`src/rtl/sender_pkg.sv`:
```
// Shared types and widths for the NoC pattern sender and its NAP stream interface.
package sender_pkg;

    typedef enum logic {
        S_IDLE = 1'b0,
        S_SEND = 1'b1
    } sender_state_t;

    localparam int PATTERN_W  = 8;
    localparam int CNT_W      = 16;
    localparam int NAP_DATA_W = 32;
    localparam int NAP_ADDR_W = 8;

endpackage

```
`src/rtl/t_DATA_STREAM.sv`:
```
// Single-beat NAP data-stream bundle; tx drives the beat, rx returns ready.
interface t_DATA_STREAM
    import sender_pkg::*;
#(
    parameter int DATA_W = NAP_DATA_W,
    parameter int ADDR_W = NAP_ADDR_W
);
    logic              valid;
    logic              ready;
    logic              sop;
    logic              eop;
    logic [DATA_W-1:0] data;
    logic [ADDR_W-1:0] addr;

    modport tx (output valid, output data, output addr, output sop, output eop, input ready);
    modport rx (input valid, input data, input addr, input sop, input eop, output ready);
endinterface

```
`src/rtl/interval_timer.sv`:
```
// Free-running 0..TICKS-1 counter gated by enable; pulses tick on the last count.
module interval_timer #(
    parameter int TICKS = 25_000_000
) (
    input  logic clk,
    input  logic resetn,
    input  logic enable,
    output logic tick
);
    localparam int CW = (TICKS > 1) ? $clog2(TICKS) : 1;
    localparam logic [CW-1:0] LAST = CW'(TICKS - 1);

    logic [CW-1:0] cnt;

    always_ff @(posedge clk or negedge resetn) begin
        if (!resetn) begin
            cnt <= '0;
        end else if (!enable || cnt == LAST) begin
            cnt <= '0;
        end else begin
            cnt <= cnt + 1'b1;
        end
    end

    assign tick = enable && (cnt == LAST);
endmodule

```
`src/rtl/noc_pattern_sender.sv`:
```
// Periodic single-beat pattern sender onto a NAP tx stream.
// Optional feature macro: SENDER_OVERRUN_CNT_EN enables the dropped-tick counter.
module noc_pattern_sender
    import sender_pkg::*;
#(
    parameter int TICKS_PER_MSG = 25_000_000,
    parameter int DEST_ID       = 0
) (
    input  logic             clk,
    input  logic             resetn,
    input  logic             enable,
    output logic [CNT_W-1:0] sent_count,
    output logic [CNT_W-1:0] overrun_count,
    t_DATA_STREAM.tx         nap
);
    sender_state_t         state, state_nxt;
    logic [PATTERN_W-1:0]  pattern, pattern_nxt;
    logic [NAP_DATA_W-1:0] data_r, data_nxt;
    logic                  valid_r, valid_nxt;
    logic                  sent_inc;
    logic                  tick;

    interval_timer #(.TICKS(TICKS_PER_MSG)) u_timer (
        .clk    (clk),
        .resetn (resetn),
        .enable (enable),
        .tick   (tick)
    );

    // sop/eop always equal valid for a single-beat message
    always_comb begin
        state_nxt   = state;
        pattern_nxt = pattern;
        data_nxt    = data_r;
        valid_nxt   = valid_r;
        sent_inc    = 1'b0;
        case (state)
            S_IDLE: begin
                if (tick) begin
                    pattern_nxt = pattern + 1'b1;
                    data_nxt    = NAP_DATA_W'(pattern_nxt);
                    valid_nxt   = 1'b1;
                    state_nxt   = S_SEND;
                end
            end
            S_SEND: begin
                if (valid_r && nap.ready) begin
                    valid_nxt = 1'b0;
                    sent_inc  = 1'b1;
                    state_nxt = S_IDLE;
                end
            end
            default: state_nxt = S_IDLE;
        endcase
    end

    always_ff @(posedge clk or negedge resetn) begin
        if (!resetn) begin
            state      <= S_IDLE;
            pattern    <= '0;
            data_r     <= '0;
            valid_r    <= 1'b0;
            sent_count <= '0;
        end else begin
            state   <= state_nxt;
            pattern <= pattern_nxt;
            data_r  <= data_nxt;
            valid_r <= valid_nxt;
            if (sent_inc) begin
                sent_count <= sent_count + 1'b1;
            end
        end
    end

`ifdef SENDER_OVERRUN_CNT_EN
    function automatic logic [CNT_W-1:0] sat_inc(input logic [CNT_W-1:0] v);
        return (&v) ? v : v + 1'b1;
    endfunction

    // A tick that lands while a message is pending is dropped, even on the accept cycle
    logic overrun_inc;
    assign overrun_inc = (state == S_SEND) && tick;

    always_ff @(posedge clk or negedge resetn) begin
        if (!resetn) begin
            overrun_count <= '0;
        end else if (overrun_inc) begin
            overrun_count <= sat_inc(overrun_count);
        end
    end
`else
    assign overrun_count = '0;
`endif

    assign nap.valid = valid_r;
    assign nap.sop   = valid_r;
    assign nap.eop   = valid_r;
    assign nap.data  = data_r;
    assign nap.addr  = NAP_ADDR_W'(DEST_ID);
endmodule
```
`src/flat_wrapper.sv`:
```
// flat-port wrapper written by rule: the top's interface ports become plain ports
module noc_pattern_sender_flat import sender_pkg::*;
#(
    parameter int TICKS_PER_MSG = 25_000_000,
    parameter int DEST_ID       = 0
)
  (clk, resetn, enable, sent_count, overrun_count, nap_valid, nap_data, nap_addr, nap_sop, nap_eop, nap_ready);
  t_DATA_STREAM nap_i ();
  input  logic clk;
  input  logic resetn;
  input  logic enable;
  output logic [CNT_W-1:0] sent_count;
  output logic [CNT_W-1:0] overrun_count;
  output wire logic [$bits(nap_i.valid)-1:0] nap_valid;
  output wire logic [$bits(nap_i.data)-1:0] nap_data;
  output wire logic [$bits(nap_i.addr)-1:0] nap_addr;
  output wire logic [$bits(nap_i.sop)-1:0] nap_sop;
  output wire logic [$bits(nap_i.eop)-1:0] nap_eop;
  input wire logic [$bits(nap_i.ready)-1:0] nap_ready;
  assign nap_valid = nap_i.valid;
  assign nap_data = nap_i.data;
  assign nap_addr = nap_i.addr;
  assign nap_sop = nap_i.sop;
  assign nap_eop = nap_i.eop;
  assign nap_i.ready = nap_ready;
  noc_pattern_sender #(.TICKS_PER_MSG(TICKS_PER_MSG), .DEST_ID(DEST_ID)) u_core (.clk(clk), .resetn(resetn), .enable(enable), .sent_count(sent_count), .overrun_count(overrun_count), .nap(nap_i));
endmodule
```
`config.mk`:
```
export PLATFORM = ihp-sg13g2
export DESIGN_NAME = noc_pattern_sender_flat
export DESIGN_NICKNAME = d
export VERILOG_FILES = /design/src/rtl/sender_pkg.sv /design/src/rtl/t_DATA_STREAM.sv /design/src/rtl/interval_timer.sv /design/src/rtl/noc_pattern_sender.sv /design/src/flat_wrapper.sv
export SDC_FILE = /design/constraint.sdc
export NUM_CORES = 1
export LEC_CHECK = 0
export BUFFER_PORTS_ARGS = -buffer_cell sg13g2_buf_2
export CELL_PAD_IN_SITES_DETAIL_PLACEMENT = 0
export CELL_PAD_IN_SITES_GLOBAL_PLACEMENT = 1
export CORE_MARGIN = 25
export CORE_UTILIZATION = 42
export CTS_BUF_LIST = sg13g2_buf_8
export DETAILED_ROUTE_END_ITERATION = 10
export GPL_ROUTABILITY_DRIVEN = 0
export HOLD_SLACK_MARGIN = 0.1
export PLACE_DENSITY = 0.86
export SYNTH_ARGS = -nofsm -noshare
export SYNTH_HDL_FRONTEND = slang
export SYNTH_SLANG_ARGS = --single-unit
```
`constraint.sdc`:
```
create_clock -name clk -period 1.55 [get_ports clk]
set_input_delay 0.2325 -clock clk [delete_from_list [all_inputs] [get_ports clk]]
set_output_delay 0.2325 -clock clk [all_outputs]
set_load 0.1 [all_outputs]
```
==> flow_metrics.env, run 1 <==
export IMPL_status="complete, no violations"
export IMPL_num_rows=27
export IMPL_die_width_um=156
export IMPL_diodes=0
export IMPL_relSlewSlack=0.878
export IMPL_ios=79
export IMPL_hp_start="enable"
export IMPL_critPathMaxFanout=8
export IMPL_syn_area_um2=4680
export IMPL_finClkSkew_ns=0.00369
export IMPL_cts_tree="built"
export IMPL_hold_end="u_core.u_timer.cnt[4]"
export IMPL_drcViolationCount=0
export IMPL_arrival_ns=1.39
export IMPL_drv_slew=0
export IMPL_synth_largest_area_cell="dfrbpq_1"
export IMPL_min_path_type="input port to register"
export IMPL_setup_viol=0
export IMPL_rsz0062_at_grt="false"
export IMPL_tap_cells=0
export IMPL_hold_viol_final=0
export IMPL_insertion_delay_ns=0.17
export IMPL_tns_ns=0
export IMPL_overflow=0
export IMPL_muxShareOfSynthArea=0
export IMPL_via_per_inst=5.27
export IMPL_cp_required_ns=1.60
export IMPL_hold_path_depth=2
export IMPL_utilization=0.491
export IMPL_r2r_start="u_core.u_timer.cnt[11]"
export IMPL_finalPower_mw=2.82
export IMPL_ir_drop_mv=3.83
export IMPL_drive_gt1_frac=0.149
export IMPL_num_vias=1698
export IMPL_synth_top_cells_by_count="buf_1 (51), dfrbpq_1 (51), xnor2_1 (35)"
export IMPL_synth_seq_cells=51
export IMPL_routedWlPerCell_um=24.6
export IMPL_start_util=0.438
export IMPL_cts_setup_buffers=0
export IMPL_synth_comb_area_leader="simple AND/OR/NAND/NOR gates"
export IMPL_worstSetupPathType="register to register"
export IMPL_yosysUniqueCellTypes=24
export IMPL_reg2reg_depth=6
export IMPL_root_buffer="buf_8"
export IMPL_final_min_clock_period_ns=1.33
export IMPL_synth_cells=271
export IMPL_core_area_um2=10700
export IMPL_dieArea_um2=24200
export IMPL_synth_area_leaders="dfrbpq_1 (53%), xnor2_1 (11%), buf_1 (7.9%), nor2_1 (4.8%), xor2_1 (4.0%)"
export IMPL_synth_simple_area_share=0.219
export IMPL_fin_crit_sh=0.859
export IMPL_grt_pass1_vias=1790
export IMPL_drv_fanout=0
export IMPL_grt_usage=0.0460
export IMPL_drt_total_wl_mm=7.92
export IMPL_r2r_end="u_core.nap.data[7]"
export IMPL_cts_hold_buf=0
export IMPL_yosys_warnings=1
export IMPL_synth_compound_area_frac=0.00388
export IMPL_area_growth_pct=12.0
export IMPL_ys_seq_area_frac=0.534
export IMPL_dieHeight_um=156
export IMPL_max_clock_freq_mhz=751
export IMPL_synth_xor_area_frac=0.149
export IMPL_port_buffers=30
export IMPL_htree_levels=3
export IMPL_powerDensity_nw_per_um2=537
export IMPL_drtIter0Drc=77
export IMPL_cts_buffer_depth=2
export IMPL_syn_area_per_cell_um2=17.3
export IMPL_ctsResizeCount=0
export IMPL_clk_pin_slew_worst_paths_ns=0.03
export IMPL_synthFlopType="dfrbpq_1"
export IMPL_clkSinkCount=51
export IMPL_worst_pin_slew_ns=0.307
export IMPL_cap_violations=0
export IMPL_grt_max_degree=9
export IMPL_antenna_found_initial=0
export IMPL_critPathCaptureType="register"
export IMPL_p_leak_nw=356
export IMPL_nets=323
export IMPL_grt_pass1_wl_mm=12.2
export IMPL_cp_start_kind="register"
export IMPL_dp_hpwl_mm=6.36
export IMPL_regToRegSetupSlack_ns=0.22
export IMPL_synth_top_cell_area_share=0.534
export IMPL_first_pass_iters=4
export IMPL_ant_nets=0
export IMPL_cts_buffers=9
-- through the flow --
step / area (um^2) / setup WS (ns) / cells / hold slack (ns)
after detailed placement: 5000 / 0.188 / 308 / 0.273
final: 5240 / 0.218 / 322 / 0.236
after global routing: 5240 / 0.0573 / 322 / 0.232
after floorplan: 5020 / 0.0281 / 318 / 0.282
after global placement: 5000 / 0.192 / 308 / 0.270
after CTS: 5240 / 0.201 / 322 / 0.233
-- worst max-delay path, stage by stage (launching register included) --
cell,delay (ns)
dfrbpq_1,0.22
and4_1,0.24
buf_2,0.12
nand2_2,0.06
nor4_2,0.25
nand4_1,0.19
xnor2_1,0.12
-- worst max-delay path by stage --
stage,startpoint,endpoint,slack [ns],cells after the start
3_5_place_dp,nap_ready,u_core.sent_count[12],0.19,6
3_3_place_gp,nap_ready,u_core.sent_count[12],0.19,6
2_1_floorplan,u_core.sent_count[0],u_core.sent_count[12],0.03,5
5_1_grt,u_core.u_timer.cnt[11],u_core.u_timer.cnt[13],0.06,6
4_1_cts,u_core.u_timer.cnt[11],u_core.u_timer.cnt[16],0.20,6
6_report,u_core.u_timer.cnt[11],u_core.nap.data[7],0.22,6
-- metal layers --
layer / global-route usage / routed length [um]
Metal2: 0.114 / 4260
Metal3: 0.0740 / 3650
Metal4: 0 / 17
Metal5: 0 / 0
-- placed cells by master (no fill, tap or decap) --
cell type	netlist	routed
buf_8	0	9
nor3_1	4	4
nand4_1	14	14
or4_2	1	1
nor3_2	1	1
nor4_1	3	3
dfrbpq_1	51	50
nor2_1	31	31
xnor2_1	35	35
tielo	1	48
nor4_2	2	2
dfrbpq_2	0	1
nor2b_1	1	1
nand2_1	16	16
inv_1	5	10
and4_1	6	6
nand2_2	1	1
or3_1	1	1
nand2b_1	4	4
buf_2	4	33
nand3_1	15	15
xor2_1	13	13
and3_1	3	3
o21ai_1	2	2
buf_1	51	12
and2_1	6	6
-- cells by family (layout without fill, tap and decap cells) --
| group | count (synthesis) | after routing |
|---|---|---|
| xor+xnor | 48 | 48 |
| compound gates | 2 | 2 |
| buf+inv | 60 | 64 |
| flops | 51 | 51 |
| other cells | 1 | 48 |
| simple gates | 109 | 109 |
-- registers in the layout, indices dropped and copies added, names as in the netlist --
register,flops
u_core.nap.data,8
u_core.nap.eop,1
u_core.u_timer.cnt,25
u_core.state,1
u_core.sent_count,16
-- where the power goes --
group,switching [mW],internal (mW)
clock network,0.319,0.437
registers,0.00438,1.79
logic,0.257,0.0109
-- layout make-up --
class                   count  area [um^2]
multi-input cells         159         1740
inverters                   5         27.2
clock buffers               9          212
repair buffers             45          386
tie cells                  48          348
flip-flops and latches     51         2500
fillers                   631         5440
clock inverters             5         27.2
No activity file was read; power rests on OpenSTA's default activity.
==> run 2, diff against run 1 <==
--- a/config.mk
+++ b/config.mk
@@ -15,6 +15,7 @@
 export GPL_ROUTABILITY_DRIVEN = 0
 export HOLD_SLACK_MARGIN = 0.1
 export PLACE_DENSITY = 0.86
+export SETUP_SLACK_MARGIN = 0.5
 export SYNTH_ARGS = -nofsm -noshare
 export SYNTH_HDL_FRONTEND = slang
 export SYNTH_SLANG_ARGS = --single-unit
==> run 2 against run 1 <==
  * Clock power up 1%
  * Total power up 0.90%
  * Critical path depth up 1
  * Count of clock-buffer cells in the layout unchanged
  * Utilization up 5.1 points
  * Global-route usage up 0.33 points
  * Largest cell class unchanged
==> flow_metrics.env, run 2 (same netlist as run 1, synthesis figures left out) <==
export IMPL_cts_tree="built"
export IMPL_min_path_type="input port to register"
export IMPL_layout_common_cells="tielo (48), buf_2 (38), xnor2_1 (35)"
export IMPL_htree_levels=3
export IMPL_cap_violations=0
export IMPL_largest_register_ffs=25
export IMPL_regToRegSetupSlack_ns=0.35
export IMPL_critPathCaptureType="register"
export IMPL_cts_buffers=9
export IMPL_drt_total_wl_mm=8.72
export IMPL_critical_path_slowest_cell="or4_2"
export IMPL_die_width_um=156
export IMPL_hold_viol_final=0
export IMPL_setup_viol=0
export IMPL_cp_start_kind="register"
export IMPL_tns_ns=0
export IMPL_start_util=0.438
export IMPL_clkSinkCount=51
export IMPL_relSlewSlack=0.904
export IMPL_overflow=0
export IMPL_dieHeight_um=156
export IMPL_drcViolationCount=0
export IMPL_fin_crit_sh=0.774
export IMPL_placed_area_um2=5100
export IMPL_setup_ws_ns=0.351
export IMPL_worstSetupPathType="register to register"
export IMPL_rsz0062_at_grt="true"
export IMPL_grt_max_degree=9
export IMPL_critical_path_cell_chain="nand2b_1 -> or4_2 -> buf_1 -> nor4_1 -> nand2b_2 -> buf_8 -> nor2_1"
export IMPL_dieArea_um2=24200
export IMPL_tap_cells=0
export IMPL_p_leak_nw=336
export IMPL_final_common_cell="tielo"
export IMPL_fin_area_um2=5780
export IMPL_port_buffers=30
export IMPL_fill_cells=595
export IMPL_critPathMaxFanout=7
export IMPL_drv_fanout=0
export IMPL_routedWlPerCell_um=24.5
export IMPL_finClkSkew_ns=0.00361
export IMPL_regMostFlops="u_core.u_timer.cnt"
export IMPL_core_area_um2=10700
export IMPL_critPathBufInv=2
export IMPL_insertion_delay_ns=0.18
export IMPL_root_buffer="buf_8"
export IMPL_ir_drop_mv=3.36
export IMPL_max_clock_freq_mhz=834
export IMPL_ant_nets=0
export IMPL_crit_family="simple AND/OR/NAND/NOR gates"
export IMPL_dp_cells=305
export IMPL_gr_max_usage_layer="Metal2"
export IMPL_num_rows=27
export IMPL_drive_gt1_frac=0.354
export IMPL_finalPower_mw=2.84
export IMPL_dp_hpwl_mm=6.45
export IMPL_first_pass_iters=4
export IMPL_worst_pin_slew_ns=0.242
export IMPL_metal3_usage=0.0752
export IMPL_diodes=0
export IMPL_final_cells=356
export IMPL_num_vias=1814
export IMPL_powerDensity_nw_per_um2=491
export IMPL_max_stage_delay_ns=0.25
export IMPL_arrival_ns=1.26
export IMPL_grt_usage=0.0493
export IMPL_drv_slew=0
export IMPL_grt_pass1_vias=1913
export IMPL_cts_buffer_depth=2
export IMPL_nets=355
export IMPL_clk_pin_slew_worst_paths_ns=0.03
export IMPL_place_ws_ns=0.186
export IMPL_grt_pass1_wl_mm=12.9
export IMPL_ios=79
export IMPL_grtUsagemetal4=0
export IMPL_use_metal2=0.128
export IMPL_area_growth_pct=23.6
export IMPL_final_min_clock_period_ns=1.20
export IMPL_drtIter0Drc=80
export IMPL_via_per_inst=5.10
export IMPL_cts_hold_buf=0
export IMPL_cp_required_ns=1.61
export IMPL_status="complete, no violations"
export IMPL_antenna_found_initial=0
run 2: changes by cell type in the layout (fill, tap and decap cells not counted), sizes merged:
cell	delta
buf	+32
inv	+2
run 2: where the power goes:
part           internal, mW  total [mW]  switching [mW]
sequential             1.79        1.80         0.00446
combinational        0.0171       0.278           0.261
clock                 0.441       0.767           0.326
run 2: final timing paths:
kind                       cells after the start                     end                   from
hold / removal                                 2   u_core.u_timer.cnt[5]                 enable
min in group asynchronous                      1  u_core.u_timer.cnt[16]                 resetn
max in group asynchronous                      3   u_core.sent_count[12]                 resetn
setup reg to reg                               7  u_core.u_timer.cnt[24]  u_core.u_timer.cnt[6]
setup / recovery                               7  u_core.u_timer.cnt[24]  u_core.u_timer.cnt[6]
hold reg to reg                                1      u_core.nap.data[7]     u_core.nap.data[7]
run 2: layout make-up:
class | instances | area, um^2 | area share
clock buffer | 9 | 212 | 0.0367
clock inverter | 7 | 38.1 | 0.00659
inverter | 5 | 27.2 | 0.00471
multi-input combinational | 159 | 1900 | 0.329
sequential | 51 | 2550 | 0.442
tie | 48 | 348 | 0.0603
timing repair buffer | 77 | 700 | 0.121
run 2: repair_timing:
| action | in CTS | in global routing |
|---|---|---|
| endpoints found under the hold margin | 0 | 0 |
| setup endpoints to repair | 41 | 43 |
| resized for setup | 31 | 11 |
| setup buffers | 24 | 11 |
| pin swaps | 23 | 15 |
run 2: through the flow:
stage	hold slack [ns]	utilization
detailed placement	0.272	0.478
finish	0.238	0.541
CTS	0.228	0.529
floorplan	0.288	-
global route	0.233	0.541
global placement	0.269	0.478
run 2: per-layer routing:
layer | share of wire | vias to the layer above | routed length (um)
Metal4 | 0.0056 | 0 | 49
Metal3 | 0.43 | 11 | 3740
Metal1 | - | 1001 | -
Metal2 | 0.57 | 802 | 4930
Metal5 | 0 | - | 0
run 2: worst register-to-register path, delay by kind of cell (launching register included):
kind | cells | stage delay (ns)
AND/OR/NAND/NOR | 5 | 0.68
buffers and inverters | 2 | 0.21
flip-flops | 1 | 0.19
==> run 3, diff against run 2 <==
--- a/config.mk
+++ b/config.mk
@@ -5,16 +5,17 @@
 export SDC_FILE = /design/constraint.sdc
 export NUM_CORES = 1
 export LEC_CHECK = 0
+export ABC_AREA = 1
 export BUFFER_PORTS_ARGS = -buffer_cell sg13g2_buf_2
 export CELL_PAD_IN_SITES_DETAIL_PLACEMENT = 0
 export CELL_PAD_IN_SITES_GLOBAL_PLACEMENT = 1
 export CORE_MARGIN = 25
-export CORE_UTILIZATION = 42
+export CORE_UTILIZATION = 37
 export CTS_BUF_LIST = sg13g2_buf_8
 export DETAILED_ROUTE_END_ITERATION = 10
 export GPL_ROUTABILITY_DRIVEN = 0
 export HOLD_SLACK_MARGIN = 0.1
-export PLACE_DENSITY = 0.86
+export PLACE_DENSITY = 0.82
 export SETUP_SLACK_MARGIN = 0.5
 export SYNTH_ARGS = -nofsm -noshare
 export SYNTH_HDL_FRONTEND = slang
==> constraint.sdc (replaced) <==
create_clock -name clk -period 1 [get_ports clk]
set_input_delay 0.15 -clock clk [delete_from_list [all_inputs] [get_ports clk]]
set_output_delay 0.15 -clock clk [all_outputs]
set_load 0.1 [all_outputs]
==> run 3 against run 2 <==
  * The flow now finishes with violations (setup timing)
  * Clock power increased by 56%
  * Flip-flop and latch count unchanged
  * Routed wire length increased by 36%
  * Critical path type unchanged
==> flow_metrics.env, run 3 <==
export IMPL_critPathBufInv=1
export IMPL_dp_cells=393
export IMPL_p_leak_nw=334
export IMPL_cap_violations=0
export IMPL_cts_buffers=9
export IMPL_worst_pin_slew_ns=0.180
export IMPL_wl_metal3_mm=4.13
export IMPL_hold_viol_final=0
export IMPL_antenna_found_initial=0
export IMPL_critPathMaxFanout=2
export IMPL_clkSinkCount=51
export IMPL_cts_hold_buf=0
export IMPL_fin_crit_sh=1.57
export IMPL_yosysUniqueCellTypes=24
export IMPL_critPathCaptureType="register"
export IMPL_die_width_um=160
export IMPL_drv_slew=0
export IMPL_drt_total_wl_mm=11.8
export IMPL_synth_largest_area_cell="dfrbpq_1"
export IMPL_synth_top_cells_by_count="buf_1 (52), dfrbpq_1 (51), nor2_1 (39)"
export IMPL_final_common_cell="buf_1"
export IMPL_insertion_delay_ns=0.18
export IMPL_p_clk_frac=0.271
export IMPL_setup_viol=46
export IMPL_layout_common_cells="buf_1 (87), tielo (48), buf_8 (36)"
export IMPL_min_path_type="input port to async pin"
export IMPL_wl_metal2_mm=7.41
export IMPL_cp_startpoint="u_core.sent_count[1]"
export IMPL_grt_pass1_vias=2266
export IMPL_num_rows=28
export IMPL_ir_drop_mv=8.54
export IMPL_utilization=0.677
export IMPL_max_clock_freq_mhz=636
export IMPL_grt_pass1_wl_mm=16.3
export IMPL_cp_required_ns=1.04
export IMPL_ys_seq_area_frac=0.559
export IMPL_status="finished, violations left"
export IMPL_core_area_um2=11600
export IMPL_num_vias=2266
export IMPL_power_internal_mw=3.48
export IMPL_final_min_clock_period_ns=1.57
export IMPL_drv_fanout=0
export IMPL_area_growth_pct=75.5
export IMPL_powerDensity_nw_per_um2=562
export IMPL_start_util=0.386
export IMPL_crit_family="simple AND/OR/NAND/NOR gates"
export IMPL_root_buffer="buf_8"
export IMPL_synth_top_cell_area_share=0.559
export IMPL_critical_path_slowest_cell="nand3b_1"
export IMPL_power_switching_mw=0.934
export IMPL_dp_hpwl_mm=7.08
export IMPL_r2r_start="u_core.sent_count[1]"
export IMPL_grt_max_degree=9
export IMPL_grt_usage=0.0579
export IMPL_relSlewSlack=0.928
export IMPL_cp_start_kind="register"
export IMPL_tap_cells=0
export IMPL_dieArea_um2=25600
export IMPL_seq_power_share=0.623
export IMPL_crit_path_frequent_cell="nand4_1"
export IMPL_ant_nets=0
export IMPL_synthFlopType="dfrbpq_1"
export IMPL_placed_area_um2=5480
export IMPL_clk_pin_slew_worst_paths_ns=0.03
export IMPL_syn_area_um2=4470
export IMPL_sw_frac_of_total=0.212
export IMPL_synth_cells=282
export IMPL_regMostFlops="u_core.u_timer.cnt"
export IMPL_htree_levels=3
export IMPL_tns_ns=-14.53
export IMPL_drtIter0Drc=143
export IMPL_finalPower_mw=4.41
export IMPL_via_per_inst=4.93
export IMPL_finClkSkew_ns=0.00360
export IMPL_cts_tree="built"
export IMPL_max_stage_delay_ns=0.20
export IMPL_dieHeight_um=160
export IMPL_routedWlPerCell_um=25.7
export IMPL_critical_path_cell_chain="nand3_1 -> nand3b_1 -> nor2_2 -> nand4_1 -> nor4_2 -> nand4_1 -> buf_1 -> nor2b_2 -> xor2_1"
export IMPL_syn_area_per_cell_um2=15.9
export IMPL_wl_metal4_um=287
export IMPL_violations="setup timing"
export IMPL_synth_seq_cells=51
export IMPL_first_pass_iters=4
export IMPL_final_cells=460
export IMPL_cts_buffer_depth=2
export IMPL_rsz0062_at_grt="true"
export IMPL_overflow=0
export IMPL_ios=79
export IMPL_drcViolationCount=0
export IMPL_worstSetupPathType="register to register"
export IMPL_fin_area_um2=7850
export IMPL_setup_ws_ns=-0.573
export IMPL_nets=459
export IMPL_arrival_ns=1.62
export IMPL_port_buffers=30
export IMPL_diodes=0
export IMPL_yosys_warnings=1
export IMPL_synth_area_leaders="dfrbpq_1 (56%), buf_1 (8.4%), nor2_1 (6.3%), nor3_1 (4.7%), xnor2_1 (4.2%)"
export IMPL_largest_register_ffs=25
export IMPL_yosysMostFrequentCell="buf_1"
export IMPL_drive_gt1_frac=0.411
export IMPL_combPwrFrac=0.106
[run 3: kinds of logic after synthesis]
logic type	Yosys count	share of synthesized area
xor gates and xnor gates	19	0.0617
other	1	0.00162
DFF	51	0.559
buffers and inverters	83	0.123
AOI/OAI and AO/OA	8	0.0170
and+or+nand+nor	120	0.239
[run 3: worst paths after layout]
check | end | slack (ns) | cells after the start
setup / recovery | u_core.sent_count[15] | -0.57 | 9
hold / removal | u_core.u_timer.cnt[22] | 0.21 | 1
setup reg to reg | u_core.sent_count[15] | -0.57 | 9
hold reg to reg | u_core.nap.data[2] | 0.33 | 1
max in group asynchronous | u_core.u_timer.cnt[9] | 0.55 | 2
min in group clk | u_core.u_timer.cnt[5] | 0.21 | 3
[run 3: repair_timing]
item	CTS	global route
setup buffers	33	18
resized for setup	154	62
pin swaps	12	25
hold endpoints to repair	0	0
setup endpoints to repair	95	108
[run 3: layer usage]
layer / part of all wire / GRT usage
Metal5: 0 / 0
Metal4: 0.024 / 0
Metal3: 0.35 / 0.0791
Metal2: 0.63 / 0.162
[run 3: per-stage QoR]
stage	worst slack, ns	hold slack, ns
CTS	-0.380	0.188
detailed placement	-0.436	0.266
floorplan	-0.501	0.246
global route	-0.681	0.198
finish	-0.573	0.207
global placement	-0.391	0.264
[run 3: cell type report]
cell class                      count  area, um^2
Clock inverter                      7        38.1
Multi-Input combinational cell    147        1690
Clock buffer                        9         212
Inverter                           31         191
Fill cell                         478        3740
Tie cell                           48         348
Sequential cell                    51        2550
Timing Repair Buffer              167        2820
[run 3: power by group through the flow]
stage	Clock, mW	Combinational [mW]	Sequential [mW]
5_1_grt	1.30	0.484	2.75
3_5_place_dp	0	0.423	2.77
4_1_cts	1.21	0.435	2.75
3_3_place_gp	0	0.421	2.77
2_1_floorplan	0	0.402	2.77
6_report	1.20	0.466	2.75
[run 3: worst reg2reg max path, stage by stage (launching register included)]
cell and delay (ns):
dfrbpq_2 0.19, nand3_1 0.11, nand3b_1 0.20, nor2_2 0.09
nand4_1 0.17, nor4_2 0.18, nand4_1 0.17, buf_1 0.11
nor2b_2 0.09, xor2_1 0.14
